### config.mk
export PLATFORM = ihp-sg13g2
export DESIGN_NAME = memory_read
export DESIGN_NICKNAME = d
export VERILOG_FILES = /design/src/rtl/memory_read_pkg.sv /design/src/rtl/memory_read_port.sv /design/src/rtl/memory_read.sv
export SDC_FILE = /design/constraint.sdc
export NUM_CORES = 1
export LEC_CHECK = 0
export BUFFER_PORTS_ARGS = -buffer_cell sg13g2_buf_1
export CAP_MARGIN = 40
export CORE_ASPECT_RATIO = 0.6
export CORE_MARGIN = 20
export CORE_UTILIZATION = 40
export CTS_BUF_LIST = sg13g2_buf_8
export DETAILED_ROUTE_END_ITERATION = 8
export HOLD_SLACK_MARGIN = 0.15
export MAX_ROUTING_LAYER = Metal4
export PLACE_DENSITY = 0.72
export SLEW_MARGIN = 20
export SYNTH_ARGS = -nofsm -noshare
export SYNTH_HDL_FRONTEND = slang
export SYNTH_SLANG_ARGS = --single-unit
export TNS_END_PERCENT = 5
### constraint.sdc
create_clock -name clk -period 1.5 [get_ports clk]
set_input_delay 0.075 -clock clk [delete_from_list [all_inputs] [get_ports clk]]
set_output_delay 0.075 -clock clk [all_outputs]
set_load 0.02 [all_outputs]
### src/rtl/memory_read_pkg.sv
// Shared types and constants for the memory-read pipeline stage.
// Latency: n/a (package only).
// Backpressure: n/a (package only).
//   memState   - stage FSM encoding
//   READ/WRITE, MEMORY, INSN/DATA - dCache request tag fields, TAG_WIDTH bits total
package memory_read_pkg;

    typedef enum logic [2:0] {
        IDLE,
        REQ1,
        WAIT1,
        REQ2,
        WAIT2,
        HOLD,
        DRAIN
    } memState;

    localparam int TAG_WIDTH = 13;

    localparam logic       READ   = 1'b1;
    localparam logic       WRITE  = 1'b0;
    localparam logic [3:0] MEMORY = 4'b0001;
    localparam logic       INSN   = 1'b0;
    localparam logic       DATA   = 1'b1;

    // Tag layout: {direction, target, insn/data, 7 reserved bits}.
    function automatic logic [TAG_WIDTH-1:0] makeTag(input logic isWrite, input logic isInsn);
        return {isWrite ? WRITE : READ, MEMORY, isInsn ? INSN : DATA, 7'b0};
    endfunction

    // Src1 is always read first, so the entry state only depends on which
    // sources need the cache.
    function automatic memState firstState(input logic src1Mem, input logic src2Mem);
        if (src1Mem) begin
            return REQ1;
        end else if (src2Mem) begin
            return REQ2;
        end else begin
            return HOLD;
        end
    endfunction

endpackage

### src/rtl/memory_read_port.sv
// Single-read dCache handshake port: drives the request while the sequencer is in a request phase, acks responses in a wait phase.
// Latency: combinational; the sequencer decides how long each phase lasts.
// Backpressure: request held until reqack; response consumed in the same cycle respcyc is seen.
//   reqPhase/waitPhase in  - which half of the read the sequencer is in
//   addr               in  - byte address of the current read
//   reqcyc/req/reqtag  out - dCache request, address forced to 0 when idle
//   reqack             in  - request accepted; reflected on granted
//   respcyc/resp       in  - response valid/data
//   respack            out - response consumed; dataValid/data carry it to the sequencer
module mem_read_port
    import memory_read_pkg::*;
(
    input  logic                 reqPhase,
    input  logic                 waitPhase,
    input  logic [63:0]          addr,
    output logic                 reqcyc,
    output logic [63:0]          req,
    output logic [TAG_WIDTH-1:0] reqtag,
    input  logic                 reqack,
    output logic                 granted,
    input  logic                 respcyc,
    input  logic [63:0]          resp,
    output logic                 respack,
    output logic                 dataValid,
    output logic [63:0]          data
);

    assign reqcyc    = reqPhase;
    assign req       = reqPhase ? addr : 64'd0;
    assign reqtag    = makeTag(1'b0, 1'b0);
    assign granted   = reqPhase & reqack;
    // Only ack a response while a read is actually outstanding.
    assign respack   = waitPhase & respcyc;
    assign dataValid = respack;
    assign data      = resp;

endmodule

### src/rtl/memory_read.sv
// Memory-read pipeline stage: fetches memory source operands (Src1 then Src2) from the dCache and hands a full instruction to execute.
// Latency: 1 cycle with no memory sources; each read adds (cycles to reqack + cycles to respcyc + 1).
// Backpressure: stallOut high in every state except IDLE and HOLD with readyIn; HOLD keeps outputs stable until readyIn.
//   clk/reset                              - clock, synchronous active-high reset
//   validIn/killIn                         - upstream instruction valid / squash
//   opcodeIn, currentRipIn, isMemoryAccessSrc*In, memoryAddressSrc*In, operand*In - instruction fields
//   readyIn                                - execute accepts the output
//   reqcyc/req/reqtag/reqack, respcyc/resp/respack - dCache read channel
//   validOut, opcodeOut, currentRipOut, operand1Out, operand2Out - registered result
//   stallOut                               - combinational stall to upstream
module memory_read
    import memory_read_pkg::*;
(
    input  logic                 clk,
    input  logic                 reset,
    input  logic                 validIn,
    input  logic                 killIn,
    input  logic [7:0]           opcodeIn,
    input  logic [63:0]          currentRipIn,
    input  logic                 isMemoryAccessSrc1In,
    input  logic                 isMemoryAccessSrc2In,
    input  logic [63:0]          memoryAddressSrc1In,
    input  logic [63:0]          memoryAddressSrc2In,
    input  logic [63:0]          operand1In,
    input  logic [63:0]          operand2In,
    input  logic                 readyIn,
    output logic                 reqcyc,
    output logic [63:0]          req,
    output logic [TAG_WIDTH-1:0] reqtag,
    input  logic                 reqack,
    input  logic                 respcyc,
    input  logic [63:0]          resp,
    output logic                 respack,
    output logic                 validOut,
    output logic [7:0]           opcodeOut,
    output logic [63:0]          currentRipOut,
    output logic [63:0]          operand1Out,
    output logic [63:0]          operand2Out,
    output logic                 stallOut
);

    memState     state, nextState;
    logic        isMem2;
    logic [63:0] addr1, addr2;

    logic        accept;
    logic        capture1, capture2;
    logic        reqPhase, waitPhase;
    logic [63:0] portAddr;
    logic        granted, dataValid;
    logic [63:0] portData;

    mem_read_port port (
        .reqPhase  (reqPhase),
        .waitPhase (waitPhase),
        .addr      (portAddr),
        .reqcyc    (reqcyc),
        .req       (req),
        .reqtag    (reqtag),
        .reqack    (reqack),
        .granted   (granted),
        .respcyc   (respcyc),
        .resp      (resp),
        .respack   (respack),
        .dataValid (dataValid),
        .data      (portData)
    );

    always_ff @(posedge clk) begin
        if (reset) begin
            state <= IDLE;
        end else begin
            state <= nextState;
        end
    end

    always_comb begin
        nextState = state;
        accept    = 1'b0;
        capture1  = 1'b0;
        capture2  = 1'b0;
        stallOut  = 1'b1;
        reqPhase  = 1'b0;
        waitPhase = 1'b0;
        portAddr  = addr1;
        case (state)
            IDLE: begin
                stallOut = 1'b0;
                if (validIn && !killIn) begin
                    accept    = 1'b1;
                    nextState = firstState(isMemoryAccessSrc1In, isMemoryAccessSrc2In);
                end
            end
            REQ1: begin
                reqPhase = 1'b1;
                // A kill that coincides with the grant still owes the cache a response ack.
                if (granted) begin
                    nextState = killIn ? DRAIN : WAIT1;
                end else if (killIn) begin
                    nextState = IDLE;
                end
            end
            WAIT1: begin
                waitPhase = 1'b1;
                // If the response lands in the kill cycle it is acked and dropped here,
                // otherwise DRAIN would wait for a response that already went by.
                if (killIn) begin
                    nextState = dataValid ? IDLE : DRAIN;
                end else if (dataValid) begin
                    capture1  = 1'b1;
                    nextState = isMem2 ? REQ2 : HOLD;
                end
            end
            REQ2: begin
                reqPhase = 1'b1;
                portAddr = addr2;
                if (granted) begin
                    nextState = killIn ? DRAIN : WAIT2;
                end else if (killIn) begin
                    nextState = IDLE;
                end
            end
            WAIT2: begin
                waitPhase = 1'b1;
                portAddr  = addr2;
                if (killIn) begin
                    nextState = dataValid ? IDLE : DRAIN;
                end else if (dataValid) begin
                    capture2  = 1'b1;
                    nextState = HOLD;
                end
            end
            HOLD: begin
                stallOut = !readyIn;
                if (killIn) begin
                    nextState = IDLE;
                end else if (readyIn) begin
                    if (validIn) begin
                        accept    = 1'b1;
                        nextState = firstState(isMemoryAccessSrc1In, isMemoryAccessSrc2In);
                    end else begin
                        nextState = IDLE;
                    end
                end
            end
            DRAIN: begin
                waitPhase = 1'b1;
                if (dataValid) begin
                    nextState = IDLE;
                end
            end
            default: begin
                nextState = IDLE;
            end
        endcase
    end

    // Instruction latch. The output registers double as the operand latches:
    // register values are loaded on acceptance and overwritten by cache data.
    always_ff @(posedge clk) begin
        if (reset) begin
            validOut      <= 1'b0;
            opcodeOut     <= 8'd0;
            currentRipOut <= 64'd0;
            operand1Out   <= 64'd0;
            operand2Out   <= 64'd0;
            isMem2        <= 1'b0;
            addr1         <= 64'd0;
            addr2         <= 64'd0;
        end else begin
            validOut <= (nextState == HOLD);
            if (accept) begin
                opcodeOut     <= opcodeIn;
                currentRipOut <= currentRipIn;
                operand1Out   <= operand1In;
                operand2Out   <= operand2In;
                isMem2        <= isMemoryAccessSrc2In;
                addr1         <= memoryAddressSrc1In;
                addr2         <= memoryAddressSrc2In;
            end else if (capture1) begin
                operand1Out <= portData;
            end else if (capture2) begin
                operand2Out <= portData;
            end
        end
    end

endmodule

==> results of run 1 <==
-- path summary, 6_finish.rpt --
kind | startpoint | cells after the start | to | slack, ps
worst max-delay path | state[1] | 7 | req[23] | 60
worst min-delay path | validIn | 5 | validOut | 200
worst max register to register | state[2] | 11 | addr1[0] | 70
worst min register to register | currentRipOut[2] | 2 | currentRipOut[2] | 300
-- registers in the layout, summed over array words and instances, names as in the netlist --
name	count
addr1	64
addr2	64
currentRipOut	64
isMem2	1
opcodeOut	8
operand1Out	64
operand2Out	64
state	3
validOut	1
-- power by group --
group	switching (mW)	internal [mW]
clock network	2.39	2.85
logic	1.87	1.58
registers	0.269	12.8
-- routing by layer --
| metal | vias to the layer above | wire [um] | track usage, % |
|---|---|---|---|
| Metal1 | 9092 | - | - |
| Metal2 | 9286 | 58800 | 37.0 |
| Metal3 | 1265 | 38600 | 17.4 |
| Metal4 | 0 | 11400 | 2.43 |
| Metal5 | - | 0 | - |
-- critical path, delay by kind of cell, from the launching register on --
family	cells	cell delay (ps)
flip-flops	1	240
buffers and inverters	5	610
AO/OA/AOI/OAI	1	130
AND/OR/NAND/NOR	1	80
-- logic make-up (layout without fill, tap and decap cells) --
kind of cell,after synthesis,after routing,synth area share (%)
buffers and inverters,169,1381,6.93
other,2,346,0.0476
flip-flops,333,333,53.5
multiplexers,128,128,7.62
AO/OA/AOI/OAI,278,278,8.34
XOR/XNOR,1,1,0.0476
AND/OR/NAND/NOR,942,942,23.5
-- metrics by stage --
stage	instance area, sq um	TNS [ps]
after global routing	46300	-954
after detailed placement	38100	-646
after CTS	46000	0
after floorplan	33000	0
after global placement	38100	0
final	46300	0
-- timing repair --
action,CTS,global route
setup buffers,1,0
resized for setup,36,65
pin swaps,1,3
setup endpoints to repair,73,150
hold buffers,397,0
hold endpoints to repair,333,0
cloned,0,0
-- cell type report --
| cell class | count | area (sq um) |
|---|---|---|
| fillers | 3619 | 27700 |
| flip-flops and latches | 333 | 16300 |
| repair buffers | 1318 | 13900 |
| multi-input cells | 1349 | 12100 |
| tie cells | 346 | 2510 |
| clock buffers | 58 | 1370 |
| inverters | 5 | 32.7 |
-- cells in the final DEF (no fill, tap or decap), types with 33 or more instances in the layout --
master and n:
a21oi_1 263, buf_1 790, buf_2 77, buf_4 33, buf_8 79, dfrbpq_1 331
dlygate4sd3_1 397, mux2_1 128, nand2_1 534, nor2_1 259, nor3_1 121, tiehi 336
==> metrics, run 1 <==
status=finished, final reports clean; Seq/Total Area, Yosys=53.5%; Peak Freq=between 0.6 and 0.7 GHz; first-pass GRT wire length=roughly 160 mm; CP Class=flip-flop to output pin; Slowest cell on crit path=dfrbpq_2; largest area contributor in the netlist=dfrbpq_1; number of port buffers=about 670; Pre-Repair DR Iteration Count=5; Final min period=around 1400 ps; DIE HEIGHT=254 um; routed len/inst=31.9 um; Top FF cell, synth=dfrbpq_1; Num CTS Buffers=51; Max Cap Violations=0; syn_area_per_cell=approximately 16 sq um; leakage power=between 2000 and 2500 nW; Max transition margin=a little over four fifths; H-tree depth=3; largest net degree at the start of global routing=9; PwrDens=between 400 and 500 nW/um^2; max incr delay on CP=240 ps; Clock Latency Late Sink=~310 ps; HPWL after detailed placement=80.1 mm; Post-Place Cells=just under 3k; DRC errors left=0; Clock Skew=8.82 ps; via count=19.6k; register bit count reported by yosys=approximately 330; ant diodes=0; num rows=55; Yosys cell types=31; vias in the first global route=slightly below 20k; critical-path maximum fanout=8; maximum clock path buffer count=3; Clock Pin Slew Worst Setup and Hold Paths=roughly 30 ps; vias per cell=5.76; share of layout cells above drive strength 1=roughly 6.4%; Worst EP required=~1400 ps; top-count cell post-synth=nand2_1; post-route clock period utilization=95.7%; die area=101000 sq um; synth cell count leaders=nand2_1, dfrbpq_1, a21oi_1; antenna violations before repair=0; Core ar.=~74000 sq um; synth warn=1; TritonCTS clock tree=done; Final WS setup=64.2 ps; Worst Max-Slew Pin Slew=380 ps; RSZ-0062 raised after global routing=yes; critical path cell sequence=inv_2, buf_4, buf_4, buf_2, nand2_1, a21oi_1, buf_2; pre-CTS setup slack=-92.1 ps; Nets=between 3k and 4k; Root Buffer=buf_8; Gate Count Post-Synth=between 1.5k and 2k; final hold vios=0; Pwr Total=21.8 mW; die width=about 400 um; max-fanout violation count=0; I/O pin count=682; Yosys top cell area share=around 54%; Slew Limit Fails=0; Hold Crit Class=primary input to flip-flop; Min Hold Slack=195 ps; CP Launch Type=flip-flop; peak supply drop=around 0.015 V; Post-DRT Antenna Nets=0; largest cells by area after synthesis=dfrbpq_1, nand2_1, a21oi_1; endpoints failing setup=0; final wirelength=between 100 and 150 mm; Worst Setup End Kind=output pin; Tap Cells=0; Initial DRC Count=between 2k and 2.5k; Clock Sink Count=between 300 and 400; initial core utilization=about two fifths; Util after Layout=between 60% and 70%; Cell Area, Synth=30500 sq um; Non-Filler Instances=approximately 3.4k; grt ovf=0; Area Growth Syn to Fin=51.8%; Overall Global Routing Usage=roughly a fifth; WP data arrival=approximately 1400 ps; GP Congestion=0.696
Note: power is estimated with default switching activity, not from simulation.
==> run 2, diff against run 1 <==
--- a/config.mk
+++ b/config.mk
@@ -11,9 +11,9 @@
 export CORE_MARGIN = 20
 export CORE_UTILIZATION = 40
 export CTS_BUF_LIST = sg13g2_buf_8
+export CTS_CLUSTER_DIAMETER = 50
 export DETAILED_ROUTE_END_ITERATION = 8
 export HOLD_SLACK_MARGIN = 0.15
-export MAX_ROUTING_LAYER = Metal4
 export PLACE_DENSITY = 0.72
 export SLEW_MARGIN = 20
 export SYNTH_ARGS = -nofsm -noshare
==> run 2 against run 1 <==
Core utilization grew 0.20 points. Cell area increased by 0.33%. Global-route usage shrank 5.2 points.
==> metrics, run 2 (synthesis gave the netlist of run 1 again) <==
status=finished, final reports clean; num rows=55 (unchanged); maximum clock path buffer count=3 (unchanged); most common cell after layout, fill and taps aside=buf_1; final wirelength=109 mm (+0.26%); die area=101000 sq um (unchanged); Nets=3811 (+0.16%); Crit path max-delay family=buffers and inverters; Overall Global Routing Usage=13.6% (-5.2 points); peak supply drop=0.0168 V (+11%); Min Hold Slack=216 ps (+20.2 ps); Worst EP required=1680 ps (+260 ps); via count=19.6k (-0.081%); reg2reg end=addr1[26]; HPWL after detailed placement=80.1 mm (unchanged); largest net degree at the start of global routing=9 (unchanged); most frequent cells in the layout=buf_1, nand2_1, dlygate4sd3_1, tiehi, dfrbpq_1; reg2reg start=state[2]; Post-DRT Antenna Nets=0 (unchanged); I/O pin count=682 (unchanged); WP data arrival=1610 ps (+250 ps); Hold Crit Class=primary input to flip-flop; critical path cell sequence=inv_2, nand2_2, inv_2, a21oi_2, and3_2, buf_8, buf_4, buf_2, buf_4, nand2_1, a21oi_1; Clock Skew=10.5 ps (+1.67 ps); area occupied by multi-input gates=12100 sq um (-0.24%); routed len/inst=31.8 um (-0.29%); Clock Latency Late Sink=310 ps (about the same); post-route clock period utilization=95.6% (about the same); die width=396 um (unchanged); number of port buffers=668 (unchanged); grt ovf=0 (unchanged); Slowest cell on crit path=and3_2; Area Growth Syn to Fin=52.3%; Tap Cells=0 (unchanged); ant diodes=0 (unchanged); RSZ-0062 raised after global routing=yes; endpoints failing setup=0 (unchanged); Clock Sink Count=333 (unchanged); Crit. Startpoint=state[2]; leakage power=2070 nW (-0.24%); PwrDens=476 nW/um^2 (+1.1%); DRC errors left=0 (unchanged); Initial DRC Count=1711 (-15%); share of layout cells above drive strength 1=6.53% (+0.14 points); flop2flop setup slack=70 ps (about the same); Critical Path Sink=addr1[26]; Max transition margin=85.9% (+1.0 points); Root Buffer=buf_8; initial core utilization=41.2% (unchanged); max incr delay on CP=200 ps (-40 ps); final hold vios=0 (unchanged); r2r worst-path depth=11 (unchanged); Filler cells=3597 (-0.61%); Final WS setup=65.3 ps (+1.15 ps); Final min period=1430 ps (-1.15 ps); register area=16300 sq um (unchanged); antenna violations before repair=0 (unchanged); Worst Max-Slew Pin Slew=354 ps (-26.3 ps); Slew Limit Fails=0 (unchanged); Core ar.=73900 sq um (unchanged); Num CTS Buffers=57 (+12%); vias in the first global route=19.4k (-0.082%); first-pass GRT wire length=157 mm (-0.19%); pre-CTS setup slack=-92.1 ps (unchanged); Peak Freq=0.697 GHz (about the same); vias per cell=5.73 (-0.64%); CP Launch Type=flip-flop; Worst Setup End Kind=flip-flop; Max Cap Violations=0 (unchanged); max-fanout violation count=0 (unchanged); total buffers and inverters traversed by the critical path=6 (+1); WP depth=11 (+4); CP Class=flip-flop to flip-flop; DIE HEIGHT=254 um (unchanged); H-tree depth=3 (unchanged); TritonCTS clock tree=done; Pre-Repair DR Iteration Count=5 (unchanged); Clock Pin Slew Worst Setup and Hold Paths=40 ps (about the same); GP Congestion=0.558 (-20%); critical-path maximum fanout=8 (unchanged)
[run 2: worst min-delay path by stage]
| stage | end | cells after the start | startpoint |
|---|---|---|---|
| floorplan | addr1[0] | 2 | memoryAddressSrc1In[0] |
| global placement | currentRipOut[40] | 3 | currentRipIn[40] |
| detailed placement | currentRipOut[63] | 3 | currentRipIn[63] |
| CTS | state[2] | 5 | validIn |
| global route | state[1] | 4 | respcyc |
| finish | state[1] | 4 | respcyc |
[run 2: layer usage]
layer,GRT usage (%),wire [um]
Metal2,36.8,58800
Metal3,17.4,38100
Metal4,2.68,11900
Metal5,0,77
[run 2: repair_timing]
action	CTS	global route
pin swaps	1	1
endpoints found under the hold margin	333	1
endpoints found under the setup margin	71	159
cloned	0	0
resized for setup	32	63
hold buffers	396	1
setup buffers	1	0
[run 2: where the power goes]
group | internal [mW] | total [mW] | switching [mW]
Combinational | 1.58 | 3.45 | 1.86
Sequential | 12.8 | 13.1 | 0.270
Clock | 3.02 | 5.55 | 2.53
[run 2: area by class of cell]
type                    instances  area share [%]
inverters                       5          0.0782
clock inverters                17           0.293
multi-input cells            1349            26.1
clock buffers                  60            3.05
tie cells                     346            5.41
repair buffers               1318            29.9
flip-flops and latches        333            35.2
[run 2: through the flow]
stage | power (mW) | cells | setup TNS [ps] | utilization, % | area, sq um
final | 22.1 | 3428 | 0 | 62.8 | 46400
after global routing | 22.8 | 3428 | -129 | 62.8 | 46400
after CTS | 21.9 | 3427 | 0 | 62.4 | 46200
after detailed placement | 15.8 | 2953 | -646 | 51.5 | 38100
after global placement | 15.7 | 2951 | 0 | 51.5 | 38100
after floorplan | 14.8 | 2197 | 0 | - | 33000
[run 2: worst register-to-register path, stage delays in order (launching register included)]
cell	delay, ps
dfrbpq_1	190
inv_2	40
nand2_2	70
inv_2	60
a21oi_2	100
and3_2	210
buf_8	110
buf_4	120
buf_2	110
buf_4	120
nand2_1	90
a21oi_1	100
==> run 3, diff against run 2 <==
--- a/config.mk
+++ b/config.mk
@@ -7,7 +7,6 @@
 export LEC_CHECK = 0
 export BUFFER_PORTS_ARGS = -buffer_cell sg13g2_buf_1
 export CAP_MARGIN = 40
-export CORE_ASPECT_RATIO = 0.6
 export CORE_MARGIN = 20
 export CORE_UTILIZATION = 40
 export CTS_BUF_LIST = sg13g2_buf_8
==> constraint.sdc (replaced) <==
create_clock -name clk -period 1.33 [get_ports clk]
set_input_delay 0.0665 -clock clk [delete_from_list [all_inputs] [get_ports clk]]
set_output_delay 0.0665 -clock clk [all_outputs]
set_load 0.05 [all_outputs]
==> run 3 against run 2 <==
Hold slack gained 55 ps. Worst setup slack lost 79 ps. Largest power group unchanged. The run now ends with fanout limit, setup timing unresolved. Non-clock buffer count grew 23. Cell area grew 6.7%. Sequential cell count is the same. Critical endpoint is now operand1Out[25]. Combinational power grew 42%.
==> metrics, run 3 (synthesis gave the netlist of run 1 again) <==
routing usage on Metal2=35.8% (-1.0 points); peak supply drop=0.0144 V (-14%); Post-DRT Antenna Nets=0 (unchanged); H-tree depth=4 (+1); critical-path maximum fanout=8 (unchanged); via count=20.5k (+4.3%); WL Metal2=56.1 mm (-4.7%); sw power=6.49 mW (+39%); PwrDens=563 nW/um^2 (+18%); status=complete, but fails checks; DRC errors left=0 (unchanged); die area=99800 sq um (-0.72%); Worst Max-Slew Pin Slew=292 ps (-61.9 ps); RSZ-0062 raised after global routing=yes; Initial DRC Count=1917 (+12%); Max Cap Violations=0 (unchanged); final wirelength=117 mm (+7.5%); Clock Sink Count=333 (unchanged); share of layout cells above drive strength 1=12.5% (+6.0 points); Metal4 wire length=12.5 mm (+4.4%); most frequent cells in the layout=buf_1, nand2_1, dlygate4sd3_1, tiehi, dfrbpq_1; Tap Cells=0 (unchanged); Pre-Repair DR Iteration Count=5 (unchanged); CP Launch Type=primary input; routed wl Metal3=48.5 mm (+27%); Hold Crit Class=primary input to flip-flop; Util after Layout=66.1% (+3.3 points); leakage power=2070 nW (-0.29%); Final Instance Area=49500 sq um (+6.7%); Worst EP required=1540 ps (-140 ps); GP Congestion=0.630 (+13%); Metal4 Track Usage GR=2.44% (-0.23 points); maximum clock path buffer count=3 (unchanged); num rows=72 (+31%); Slew Limit Fails=0 (unchanged); post-route clock period utilization=101%; Final WS setup=-13.2 ps (-78.5 ps); TritonCTS clock tree=done; Clock Pin Slew Worst Setup and Hold Paths=40 ps (about the same); Int Power=21.4 mW (+23%); Post-DP Area=39600 sq um (+4.1%); Non-Filler Instances=3489 (+1.8%); HPWL after detailed placement=75.7 mm (-5.6%); endpoints failing setup=3 (+3); die width=316 um (-20%); DIE HEIGHT=316 um (+25%); Metal3 usage in global routing=21.3% (+4.0 points); grt ovf=0 (unchanged); Peak Freq=around 0.74 GHz; number of port buffers=668 (unchanged); vias in the first global route=20.0k (+3.0%); Post-Place Cells=2968 (+0.51%); final hold vios=0 (unchanged); initial core utilization=40.6% (-0.57 points); Root Buffer=buf_8; first-pass GRT wire length=163 mm (+3.7%); Max transition margin=88.4% (+2.5 points); antenna violations before repair=0 (unchanged); I/O pin count=682 (unchanged); Min Hold Slack=270 ps (+54.9 ps); Overall Global Routing Usage=14.5% (+0.86 points); Core ar.=75000 sq um (+1.4%); routed len/inst=33.6 um (+5.7%); max-fanout violation count=1 (+1); Area Growth Syn to Fin=62.6%; largest net degree at the start of global routing=17 (+8); Filler cells=3313 (-7.9%); vias per cell=5.87 (+2.5%); GR peak layer=Metal2; Nets=3851 (+1.0%); Clock Skew=17.3 ps (+6.82 ps); Final min period=1340 ps; CP Class=primary input to flip-flop; WP data arrival=1560 ps (-50 ps); Num CTS Buffers=74 (+30%); Seq pwr share=53.1% (-6.2 points); Clock Latency Late Sink=350 ps (+40 ps); sw frac=23.3% (+2.2 points); most common cell after layout, fill and taps aside=buf_1; ant diodes=0 (unchanged); Worst Setup End Kind=flip-flop; failing checks=fanout limit, setup timing; combinational share of power=17.6% (+2.0 points); Clock power frac=29.3% (+4.2 points)
## run 3: changes by cell type in the layout (fill, tap and decap cells not counted), moves of 7 or more
cell	previous run	this run
nor2_2	0	16
buf_8	81	209
a21oi_2	7	58
buf_4	32	42
nor3_2	7	19
inv_2	7	14
nand2_2	1	12
buf_1	791	724
nor3_1	124	112
nand2_1	534	523
a21oi_1	263	212
buf_2	77	49
nor2_1	261	245
## run 3: metal layers
layer   share of wire, %  up-vias
Metal5              0.15        -
Metal4                11       30
Metal3                41     1405
Metal2                48     9799
Metal1                 -     9246
## run 3: repair_timing
| item | CTS | global route |
|---|---|---|
| gates cloned | 0 | 0 |
| resized for setup | 91 | 143 |
| hold buffers | 401 | 0 |
| endpoints found under the setup margin | 107 | 300 |
| pin swaps | 1 | 12 |
| hold endpoints to repair | 333 | 0 |
| setup buffers | 1 | 4 |
## run 3: path summary, 6_finish.rpt
check	from	to	slack (ps)	depth (start not counted)
worst max-delay path	respcyc	operand1Out[25]	-10	10
worst min-delay path	memoryAddressSrc1In[55]	addr1[55]	270	4
worst max register to register	state[0]	operand1Out[25]	30	8
worst min register to register	addr1[10]	addr1[10]	300	2
## run 3: power groups by stage
stage	Combinational, mW	Clock (mW)	Sequential (mW)
after floorplan	1.67	0	15.6
after global placement	3.58	0	14.8
after detailed placement	3.64	0	14.9
after CTS	4.47	8.06	14.7
after global routing	5.17	8.59	14.8
final	4.90	8.18	14.8
## run 3: area by class of cell
class / instances / area [sq um] / share of cell area (%)
Tie cell: 346 / 2510 / 5.07
Inverter: 5 / 32.7 / 0.0659
Sequential cell: 333 / 16300 / 32.9
Timing Repair Buffer: 1341 / 15800 / 32.0
Clock inverter: 29 / 227 / 0.458
Multi-Input combinational cell: 1349 / 12600 / 25.4
Clock buffer: 86 / 2030 / 4.09
## run 3: metrics by stage
step | power [mW] | TNS, ps | setup WS, ps
after floorplan | 17.2 | 0 | 159
after global placement | 18.4 | 0 | 16.6
after detailed placement | 18.5 | -407 | -47.6
after CTS | 27.3 | -319 | -35.4
after global routing | 28.6 | -1450 | -58.4
final | 27.9 | -15.4 | -13.2
## run 3: worst max-delay path, stage by stage
cell and delay, ps:
dlygate4sd3_1 360, buf_1 160, nand2b_2 110, nor4_2 190, buf_8 140, buf_8 100
buf_8 80, mux2_1 170, nor2_2 90, nor3_2 70
